[config.mk]
export PLATFORM = asap7
export DESIGN_NAME = relu_out_buffer
export DESIGN_NICKNAME = d
export VERILOG_FILES = /design/src/rtl/relu_out_buffer.sv
export SDC_FILE = /design/constraint.sdc
export NUM_CORES = 1
export LEC_CHECK = 0
export BUFFER_PORTS_ARGS = -buffer_cell BUFx2_ASAP7_75t_R
export CAP_MARGIN = 15
export CELL_PAD_IN_SITES_DETAIL_PLACEMENT = 1
export CELL_PAD_IN_SITES_GLOBAL_PLACEMENT = 1
export CORE_MARGIN = 1
export CORE_UTILIZATION = 53
export CORNER = BC
export DETAILED_ROUTE_END_ITERATION = 7
export GPL_TIMING_DRIVEN = 0
export PLACE_DENSITY = 0.88
export SLEW_MARGIN = 5
export SYNTH_ARGS = -nofsm -noshare
export SYNTH_HDL_FRONTEND = slang
export SYNTH_SLANG_ARGS = --single-unit
[constraint.sdc]
# times in ps, capacitances in fF
create_clock -name clk -period 440 [get_ports clk]
set_input_delay 66 -clock clk [delete_from_list [all_inputs] [get_ports clk]]
set_output_delay 66 -clock clk [all_outputs]
set_load 5 [all_outputs]
[src/rtl/relu_out_buffer.sv]
// ============================================================================
// relu_out_buffer
// ----------------------------------------------------------------------------
// This stage sits downstream of the 64-input MAC neuron. It works as follows:
//   - Each accepted signed Q8.8 MAC result is passed through ReLU.
//   - The result is registered in a 1-entry stage.
//   - The stage then writes into a first-word-fall-through FIFO.
//   - The next layer drains the FIFO over valid/ready.
// A small FSM (IDLE/RUN/DRAIN/DONE) counts the accepted neurons of a layer. It
// pulses layer_done for one cycle once the last activation has left the FIFO.
//
// Build option:
//   ACT_SAT_EN  defined   -> ReLU6-style clamp of positive values to SAT_MAX
//               undefined -> plain ReLU (SAT_MAX unused)
//
// Ports:
//   clk         in   1   clock, posedge
//   reset       in   1   synchronous, active-high
//   start       in   1   begin a layer (IDLE only)
//   in_valid    in   1   in_data valid
//   in_data     in   16  signed Q8.8 MAC result
//   in_ready    out  1   input accepted this cycle when in_valid is high
//   out_valid   out  1   out_data valid (FIFO not empty)
//   out_data    out  16  activation, unsigned Q8.8 (0 while out_valid is low)
//   out_ready   in   1   consumer takes out_data this cycle
//   neuron_cnt  out  16  neurons accepted in the current layer
//   layer_done  out  1   one-cycle pulse when the layer has fully drained
// ============================================================================
module relu_out_buffer #(
    parameter int unsigned DEPTH       = 16,
    parameter int unsigned NUM_NEURONS = 64,
    parameter logic [15:0] SAT_MAX     = 16'h0600
) (
    input  logic        clk,
    input  logic        reset,
    input  logic        start,
    input  logic        in_valid,
    input  logic [15:0] in_data,
    output logic        in_ready,
    output logic        out_valid,
    output logic [15:0] out_data,
    input  logic        out_ready,
    output logic [15:0] neuron_cnt,
    output logic        layer_done
);

    localparam int unsigned AW      = $clog2(DEPTH);
    localparam logic [AW:0] DEPTH_C = (AW+1)'(DEPTH);
    localparam logic [15:0] LAST_C  = 16'(NUM_NEURONS - 1);

    localparam logic [1:0] S_IDLE  = 2'd0;
    localparam logic [1:0] S_RUN   = 2'd1;
    localparam logic [1:0] S_DRAIN = 2'd2;
    localparam logic [1:0] S_DONE  = 2'd3;

    logic [1:0]    state_q, state_d;
    logic [15:0]   cnt_q, cnt_d;
    logic          stage_valid_q, stage_valid_d;
    logic [15:0]   stage_data_q, stage_data_d;
    logic [AW-1:0] wr_ptr_q, wr_ptr_d;
    logic [AW-1:0] rd_ptr_q, rd_ptr_d;
    logic [AW:0]   fifo_cnt_q, fifo_cnt_d;
    logic [15:0]   mem_q [DEPTH];

    logic          accept;
    logic          push;
    logic          pop;
    logic [15:0]   act_data;

    // Occupancy includes the stage entry. An accepted word therefore always
    // finds room in the FIFO on the next cycle, so the stage never stalls.
    // The readiness term uses registers only and has no path from out_ready.
    assign in_ready   = (state_q == S_RUN) &&
                        ((fifo_cnt_q + {{AW{1'b0}}, stage_valid_q}) < DEPTH_C);
    assign accept     = in_valid && in_ready;
    assign push       = stage_valid_q;
    assign out_valid  = (fifo_cnt_q != '0);
    assign pop        = out_valid && out_ready;
    assign out_data   = out_valid ? mem_q[rd_ptr_q] : '0;
    assign neuron_cnt = cnt_q;
    assign layer_done = (state_q == S_DONE);

    always_comb begin
        act_data = in_data[15] ? '0 : in_data;
`ifdef ACT_SAT_EN
        if (act_data > SAT_MAX) begin
            act_data = SAT_MAX;
        end
`endif
    end

`ifndef ACT_SAT_EN
    logic unused_sat_max;
    assign unused_sat_max = ^SAT_MAX;
`endif

    always_comb begin
        stage_valid_d = accept;
        stage_data_d  = accept ? act_data : stage_data_q;
        wr_ptr_d      = push ? wr_ptr_q + AW'(1) : wr_ptr_q;
        rd_ptr_d      = pop  ? rd_ptr_q + AW'(1) : rd_ptr_q;
        case ({push, pop})
            2'b10:   fifo_cnt_d = fifo_cnt_q + (AW+1)'(1);
            2'b01:   fifo_cnt_d = fifo_cnt_q - (AW+1)'(1);
            default: fifo_cnt_d = fifo_cnt_q;
        endcase
    end

    always_comb begin
        state_d = state_q;
        cnt_d   = cnt_q;
        case (state_q)
            S_IDLE: begin
                if (start) begin
                    state_d = S_RUN;
                    cnt_d   = '0;
                end
            end
            S_RUN: begin
                if (accept) begin
                    cnt_d = cnt_q + 16'd1;
                    if (cnt_q == LAST_C) begin
                        state_d = S_DRAIN;
                    end
                end
            end
            S_DRAIN: begin
                // Uses next-cycle occupancy, so DONE follows the final pop by one cycle.
                if ((fifo_cnt_d == '0) && !stage_valid_d) begin
                    state_d = S_DONE;
                end
            end
            default: state_d = S_IDLE;
        endcase
    end

    always_ff @(posedge clk) begin
        if (reset) begin
            state_q       <= S_IDLE;
            cnt_q         <= '0;
            stage_valid_q <= 1'b0;
            stage_data_q  <= '0;
            wr_ptr_q      <= '0;
            rd_ptr_q      <= '0;
            fifo_cnt_q    <= '0;
        end else begin
            state_q       <= state_d;
            cnt_q         <= cnt_d;
            stage_valid_q <= stage_valid_d;
            stage_data_q  <= stage_data_d;
            wr_ptr_q      <= wr_ptr_d;
            rd_ptr_q      <= rd_ptr_d;
            fifo_cnt_q    <= fifo_cnt_d;
        end
    end

    always_ff @(posedge clk) begin
        if (push) begin
            mem_q[wr_ptr_q] <= stage_data_q;
        end
    end

endmodule

# == Word-level counts from Yosys, hierarchy flattened ==
# Memory sizes are Yosys's and may differ from the RTL's. A register that Yosys moved wholly into a read port is not among the register bits.
# Cells that the tools add are included.
# totals
ff_bits,48
ram_bits,256
output_inout_bits,35
elab_cells,51
memories,1
# mem_list
name,words,width,rd,rd_clocked_by_memory_dff,wr,line_no,text
mem_q,16,16,1,1,1,63,logic [15:0] mem_q [DEPTH];
# op_classes
addsub,6
n_lt_le_gt_ge,1
n_eq_ne,10
n_mux,15
n_reduce_logical,11
# ops
cell,n
two-way mux 16 bit,3
case mux 16 bit (2 select lines),1
adder 16 x 1 -> 16 bit (second input constant),1
== test 16 x 6 -> 1 bit (second input constant),1
two-way mux 15 bit,1
case mux 5 bit (2 select lines),1
adder 4 x 1 -> 4 bit (second input constant),2
two-way mux 2 bit,4
two-way mux 4 bit,2
== test 2 bit (second input constant),3
inequality test 2 bit (second input constant),3
case mux 2 bit (3 select lines),1
adder 5 x 1 -> 5 bit,1
adder 5 x 1 -> 5 bit (second input constant),1
zero test 5 bit,1
< comparator 5 bit (second input constant),1
nonzero test 5 bit,1
subtractor 5 x 1 -> 5 bit (second input constant),1
== test 2 x 1 -> 1 bit (second input constant),2
logical AND 1 bit,4
AND reduction 4 bit,1
AND reduction 3 bit,1
zero test 2 bit,1
two-way mux 1 bit,2
other kinds (3),3

# == Depth between registers and ports, before layout ==
# Gate-level depths: netlist of the first run.
# depth
word_depth,8
mapped_depth,12

# == Worst setup path before layout of the first run ==
# OpenSTA, ideal clock, no wires.
# synth_timing
path_type,reg2reg
from,register fifo_cnt_q[2]
to,register state_q[0]
setup_time_ps,15.2
arrival_time_ps,285.6
required_time_ps,424.8
path_slack_ps,139.2
path_stages_with_launch,13
n_path_buf,0
period_less_slack_ps,300.8
cell_sequence,DFFHQNx1 > AND5x1 > OR2x2 > NOR2x1 > FAx1 > INVx1 > FAx1 > INVx1 > OA21x2 > OA211x2 > NOR2x1 > AND4x1 > OA211x2
# synth_via
elab_chain_cells,8
# synth_rtl
item,line_no,text
from (decl),62,"logic [AW:0] fifo_cnt_q, fifo_cnt_d;"
from (signal assigned),153,fifo_cnt_q <= fifo_cnt_d;
adder 5 x 1 -> 5 bit / nonzero test 5 bit (equally long branches),"74, 77",
< comparator 5 bit / logical AND 1 bit (equally long branches),"74, 78",
logical AND 1 bit (tied with other cells),73,assign in_ready = (state_q == S_RUN) &&
logical AND 1 bit / case mux 5 bit (2 select lines) (equally long branches),"75, 102",
zero test 1 bit / zero test 5 bit (equally long branches),129,if ((fifo_cnt_d == '0) && !stage_valid_d) begin
logical AND 1 bit,129,
inequality test 2 bit (no source line),--,
AND reduction 4 bit (no source line) *,--,
to (signal assigned),147,state_q <= state_d;
to (decl),56,"logic [1:0] state_q, state_d;"
# Every way passes the cells marked *; elsewhere a longest branch is shown, timed or not.
# A chain may end at the register's enable or synchronous reset.

==> run_results.csv, run 1 <==
group,metric,value,unit
run_status,outcome,"finished clean",
synth,syn_inst,1589,
die,die_area,458,um^2
grt,grt_pass1_wl,7.56,mm
job,maxCapViolCount,0,
power,peakVddDrop,0.00450,V
timing,period_share,0.882,
setup_path,path_depth,9,
power,pwr-share-clk,0.261,
routing,wl_m3,2.65,mm
grt,grt_overflow,0,
cts,cts_tree,"done",
power,p_per_area,13800,nW/um^2
setup_path,path_common_cell,"BUFx2",
synth,yosysUniqueCellTypes,36,
die,core_area,371,um^2
routing,wl,5.14,mm
routing,detail_route.first_pass.iterations,6,
hold_path,worstHoldStart,"in_data[13]",
placed_design,io_buffer_count,53,
layout,layout_common_cells,"312 x NAND2x1, 291 x DFFHQNx1, 258 x OA21x2",
routing,vias,14550,
setup_path,critPathTopFamily,"buffers and inverters",
timing,rsz0062_at_grt,"no",
cts,cts_resized,0,
timing,tns,0,ps
power,p_switching,0.923,mW
setup_path,ff2ff_path_depth,12,
cts,post-cts-setup-buffer-count,0,
cts,clk_pin_slew,12,ps
cts,htreeDepth,2,
power,p_leak,154,nW
die,io_pins,56,
placed_design,place.detailed.hpwl,3.67,mm
setup_path,worstPathRequired,374,ps
die,initial_utilization,0.538,
power,pwr-share-seq,0.390,
timing,clock_skew,4.28,ps
timing,final_hold_viol_count,0,
setup_path,rr_endpoint,"state_q[0]",
synth,syn_area,199,um^2
die,rows,71,
hold_path,worstHoldPathCells,2,
synth,syn-mean-instance-area,0.126,um^2
power,comb_power_share,0.349,
routing,ant_nets,0,
hold_path,holdCritPathClass,"in -> reg",
routing,wl_per_cell,2.80,um
timing,setup_viol,0,
grt,grt_max_degree,12,
synth,yosysSeqAreaShare,0.425,
power,internal_power,2.06,mW
power,switching_share,0.310,
cts,clock-sinks,291,
layout,drive_gt1_frac,0.392,
timing,timing.final.crit_period,388,ps
setup_path,worstPathMaxFanout,10,
layout,area_growth_syn_to_layout,7.92,%
setup_path,arrival,322,ps
grt,first_global_vias,13455,
routing,wl_m2,1.86,mm
setup_path,worstPathCellList,"BUFx2 -> BUFx2 -> BUFx2 -> NAND2x1 -> OA211x2 -> OR3x1 -> AND3x1 -> OA21x2 -> BUFx2",
timing,worst_pin_slew,69.6,ps
die,die_x,21.4,um
cts,cts_root_buffer,"BUFx4",
setup_path,crit-reg2reg-launch,"fifo_cnt_q[2]",
synth,syn_nets,1612,
synth,synth_seq_cells,291,
layout,fill_cells,2689,
cts,cts_buffer_depth,3,
setup_path,slowest_delay,41,ps
setup_path,crit_slowest_cell,"DFFHQNx1",
setup_path,reg2reg_slack,117,ps
setup_path,endpoint_kind,"primary output",
timing,slew_viol_final,0,
cts,clock_latency,71,ps
placed_design,place_congestion,0.616,
timing,fmax,2.58,GHz
routing,viasPerCell,7.91,
routing,wl_m4,528,um
die,dieHeight,21.4,um
setup_path,startpoint_type,"register",
power,total_power,2.98,mW
grt,grt_usage,0.134,
routing,drc_errors,0,
hold_path,holdPathEnd,"stage_data_q[13]",
layout,layout_commonest_cell,"NAND2x1",
setup_path,crit_type,"reg -> out",
setup_path,critPathBufInv,4,
synth,ys.warnings.count,1,
layout,fin_nets,1702,
cts,cts_made_buffers,35,
layout,diodes,0,
cts,cts_hold_buf,0,
timing,slew_headroom,0.782,
routing,drt_iter0_drc,357,
==> cell usage after synthesis <==
cell        n  share of area
NAND2x1   312           0.14
DFFHQNx1  291           0.43
OA21x2    258           0.13
INVx1     177          0.039
OA211x2   126          0.074
BUFx2     124          0.045
OR3x1     112          0.049
AND3x1     40          0.018
AO21x1     36          0.016
NOR2x1     19         0.0083
AND2x2     18         0.0079
AO32x1     16         0.0094
XNOR2x2    11         0.0088
AND5x1      5         0.0029
XNOR2x1     5         0.0044
AND4x1      4         0.0020
AND4x2      3         0.0018
OAI21x1     3         0.0018
OR2x2       3         0.0013
OR4x1       3         0.0015
OR5x1       3         0.0018
AND2x4      2         0.0015
AND3x2      2         0.0010
BUFx3       2        0.00088
FAx1        2         0.0020
XOR2x2      2         0.0016
AOI211x1    1        0.00088
AOI21x1     1        0.00058
BUFx4f      1        0.00058
BUFx6f      1        0.00073
NAND2x2     1        0.00073
NAND3x1     1        0.00080
NOR2x2      1        0.00073
NOR3x1      1        0.00080
OR4x2       1        0.00058
TIELOx1     1        0.00022
==> power by group through the flow <==
| stage | Clock, mW | Combinational, mW | Sequential, mW |
|---|---|---|---|
| 4_1_cts | 0.778 | 1.03 | 1.16 |
| 5_1_grt | 0.811 | 1.07 | 1.17 |
| 6_report | 0.779 | 1.04 | 1.16 |
| 2_1_floorplan | 0 | 0.832 | 1.19 |
| 3_5_place_dp | 0 | 1.03 | 1.20 |
| 3_3_place_gp | 0 | 1.02 | 1.19 |
==> worst max-delay path by stage <==
| stage | from | end | slack, ps |
|---|---|---|---|
| after floorplan | fifo_cnt_q[2] | state_q[0] | 139 |
| after CTS | register | out_data[12] | 54 |
| after global routing | register | out_data[12] | 45 |
| final | register | out_data[12] | 52 |
| after detailed placement | out_ready | state_q[0] | 114 |
| after global placement | out_ready | state_q[0] | 119 |
==> layer usage <==
| layer | track usage | share of wire |
|---|---|---|
| M5 | 0.0227 | 0.021 |
| M4 | 0.0268 | 0.10 |
| M6 | 0 | 0 |
| M2 | 0.304 | 0.36 |
| M3 | 0.292 | 0.52 |
| M7 | 0 | 0 |
==> logic make-up (layout without fill, tap and decap cells) <==
group,Yosys count,in the layout,synth area share
AOI/OAI and AO/OA,441,441,0.234
and+or+nand+nor,531,531,0.237
buffers and inverters,305,414,0.0863
other,1,1,0.000219
xor gates and xnor gates,18,18,0.0148
adders and majority gates,2,2,0.00205
DFF,291,291,0.425
==> state kept, by name (all words and copies together) (netlist names), named ones only <==
name	cells
rd_ptr_q	4
mem_q	240
stage_data_q	15
fifo_cnt_q	5
state_q	2
push	1
neuron_cnt	16
wr_ptr_q	4
==> final cells by class <==
type	count	area [um^2]	share of cell area
inverters	177	7.74	0.0360
flip-flops and latches	291	84.9	0.394
tie cells	1	0.0437	0.000203
repair buffers	53	3.86	0.0179
plain buffers	128	9.48	0.0440
well taps	142	4.14	0.0192
clock buffers	56	7.79	0.0362
multi-input cells	992	97.4	0.452
==> per-stage QoR <==
stage	area [um^2]	worst slack (ps)	util	std cells	hold WS, ps
3_3_place_gp	207	119	0.560	1784	43.7
2_1_floorplan	199	139	-	1589	41.6
5_1_grt	215	45.1	0.581	1840	5.92
6_report	215	51.7	0.581	1840	9.92
4_1_cts	215	53.7	0.581	1840	7.92
3_5_place_dp	207	114	0.560	1784	43.8
No activity file was read; power rests on OpenSTA's default activity.
==> run 2, diff against run 1 <==
- RECOVER_POWER: unset -> 100
==> run 2 against run 1 <==
Routed wire length barely moved. Register-to-register slack barely moved. Maximum frequency is essentially flat. Sequential cell count unchanged. Utilization down 0.075 points.
==> run_results.csv, run 2 (synthesis gave the netlist of run 1 again) <==
group,metric,value,unit
setup_path,crit_slowest_cell,"DFFHQNx1",
die,die_area,458,um^2
layout,layout_common_cells,"313 x NAND2x1, 291 x DFFHQNx1, 258 x OA21x2",
power,peakVddDrop,0.00450,V
setup_path,endpoint_kind,"primary output",
grt,grt_usage,0.134,
setup_path,ff2ff_path_depth,12,
layout,fill_cells,2693,
power,internal_power,2.06,mW
placed_design,dp.cells,1784,
grt,first_global_vias,13455,
cts,clock_latency,70,ps
layout,layout_commonest_cell,"NAND2x1",
hold_path,holdCritPathClass,"in -> reg",
setup_path,reg2reg_slack,117,ps
die,die_x,21.4,um
grt,grt-busiest-layer,"M2",
cts,clock-sinks,291,
layout,fin_nets,1702,
power,pwr-share-clk,0.261,
die,core_area,371,um^2
cts,post-cts-setup-buffer-count,0,
grt,grt_max_degree,12,
grt,grt_use_m3,0.292,
routing,wl_per_cell,2.79,um
grt,grt_overflow,0,
placed_design,io_buffer_count,53,
layout,top_register,"mem_q",
grt,grtUsagem2,0.304,
cts,cts_made_buffers,35,
hold_path,worstHoldPathCells,2,
timing,final_hold_viol_count,0,
routing,wl,5.14,mm
timing,worst_pin_slew,69.6,ps
job,maxCapViolCount,0,
routing,drc_errors,0,
timing,period_share,0.882,
run_status,outcome,"finished clean",
die,rows,71,
routing,detail_route.first_pass.iterations,6,
setup_path,worstPathRequired,374,ps
routing,wl_m3,2.66,mm
setup_path,worstPathCellList,"BUFx2 -> BUFx2 -> BUFx2 -> NAND2x1 -> OA211x2 -> OR3x1 -> AND3x1 -> OA21x2 -> BUFx2",
layout,diodes,0,
timing,slew_headroom,0.783,
cts,cts_root_buffer,"BUFx4",
layout,largest_register_ffs,240,
die,initial_utilization,0.538,
setup_path,startpoint_type,"register",
timing,slew_viol_final,0,
power,p_per_area,13900,nW/um^2
setup_path,path_common_cell,"BUFx2",
routing,ant_nets,0,
cts,cts_resized,0,
setup_path,arrival,322,ps
placed_design,place.detailed.hpwl,3.67,mm
cts,cts_hold_buf,0,
timing,tns,0,ps
cts,cts_tree,"done",
timing,setup_viol,0,
routing,drt_iter0_drc,367,
cts,cts_buffer_depth,3,
power,pwr-share-seq,0.390,
grt,use_m4,0.0268,
setup_path,crit_type,"reg -> out",
timing,clock_skew,3.67,ps
timing,timing.final.crit_period,388,ps
cts,htreeDepth,2,
layout,drive_gt1_frac,0.390,
setup_path,worstPathMaxFanout,10,
power,comb_power_share,0.348,
power,p_switching,0.922,mW
power,total_power,2.98,mW
placed_design,place_congestion,0.616,
layout,area_growth_syn_to_layout,7.78,%
die,dieHeight,21.4,um
timing,rsz0062_at_grt,"no",
routing,wl_m2,1.86,mm
timing,fmax,2.58,GHz
setup_path,slowest_delay,41,ps
hold_path,worstHoldStart,"in_data[13]",
routing,vias,14518,
layout,finalNonFillerCells,1840,
cts,clk_pin_slew,12,ps
routing,wl_m4,514,um
power,switching_share,0.309,
grt,grt_pass1_wl,7.56,mm
setup_path,rr_endpoint,"state_q[0]",
routing,viasPerCell,7.89,
power,p_leak,154,nW
die,io_pins,56,
setup_path,crit-reg2reg-launch,"fifo_cnt_q[2]",
hold_path,holdPathEnd,"stage_data_q[13]",
run 2: layout make-up:
class                      count  area [um^2]  share of cell area
inverter                     177         7.74              0.0360
timing repair buffer          53         3.86              0.0180
tap                          142         4.14              0.0193
tie                            1       0.0437            0.000203
clock buffer                  56         7.79              0.0362
sequential                   291         84.9               0.395
multi-input combinational    992         97.2               0.452
buffer                       128         9.33              0.0434
run 2: critical path, delay by kind of cell, from the launching register on:
family | cells | cell delay (ps)
DFF | 1 | 41
buffers and inverters | 4 | 106
AOI/OAI and AO/OA | 2 | 46
and+or+nand+nor | 3 | 50
run 2: routing by layer:
| metal | vias to the layer above | part of all wire |
|---|---|---|
| M2 | 8187 | 0.36 |
| M1 | 5446 | - |
| M4 | 89 | 0.10 |
| M6 | 2 | 0 |
| M5 | 2 | 0.019 |
| M3 | 792 | 0.52 |
| M7 | - | 0.00078 |
run 2: worst max-delay path by stage:
| stage | start | endpoint | slack, ps |
|---|---|---|---|
| 2_1_floorplan | fifo_cnt_q[2] | state_q[0] | 139 |
| 3_3_place_gp | out_ready | state_q[0] | 119 |
| 3_5_place_dp | out_ready | state_q[0] | 114 |
| 4_1_cts | register | out_data[12] | 54 |
| 5_1_grt | register | out_data[12] | 45 |
| 6_report | register | out_data[12] | 52 |
run 2: power groups by stage:
stage	clock (mW)	sequential, mW	combinational (mW)
finish	0.778	1.16	1.04
global route	0.811	1.17	1.07
CTS	0.778	1.16	1.03
detailed placement	0	1.20	1.03
global placement	0	1.19	1.02
floorplan	0	1.19	0.832
run 2: metrics by stage:
| step | utilization | setup slack [ps] | cell area [um^2] | hold slack (ps) |
|---|---|---|---|---|
| 2_1_floorplan | - | 139 | 199 | 41.6 |
| 3_3_place_gp | 0.560 | 119 | 207 | 43.7 |
| 3_5_place_dp | 0.560 | 114 | 207 | 43.8 |
| 4_1_cts | 0.581 | 53.7 | 215 | 7.92 |
| 5_1_grt | 0.580 | 45.1 | 215 | 5.93 |
| 6_report | 0.580 | 51.7 | 215 | 10.3 |
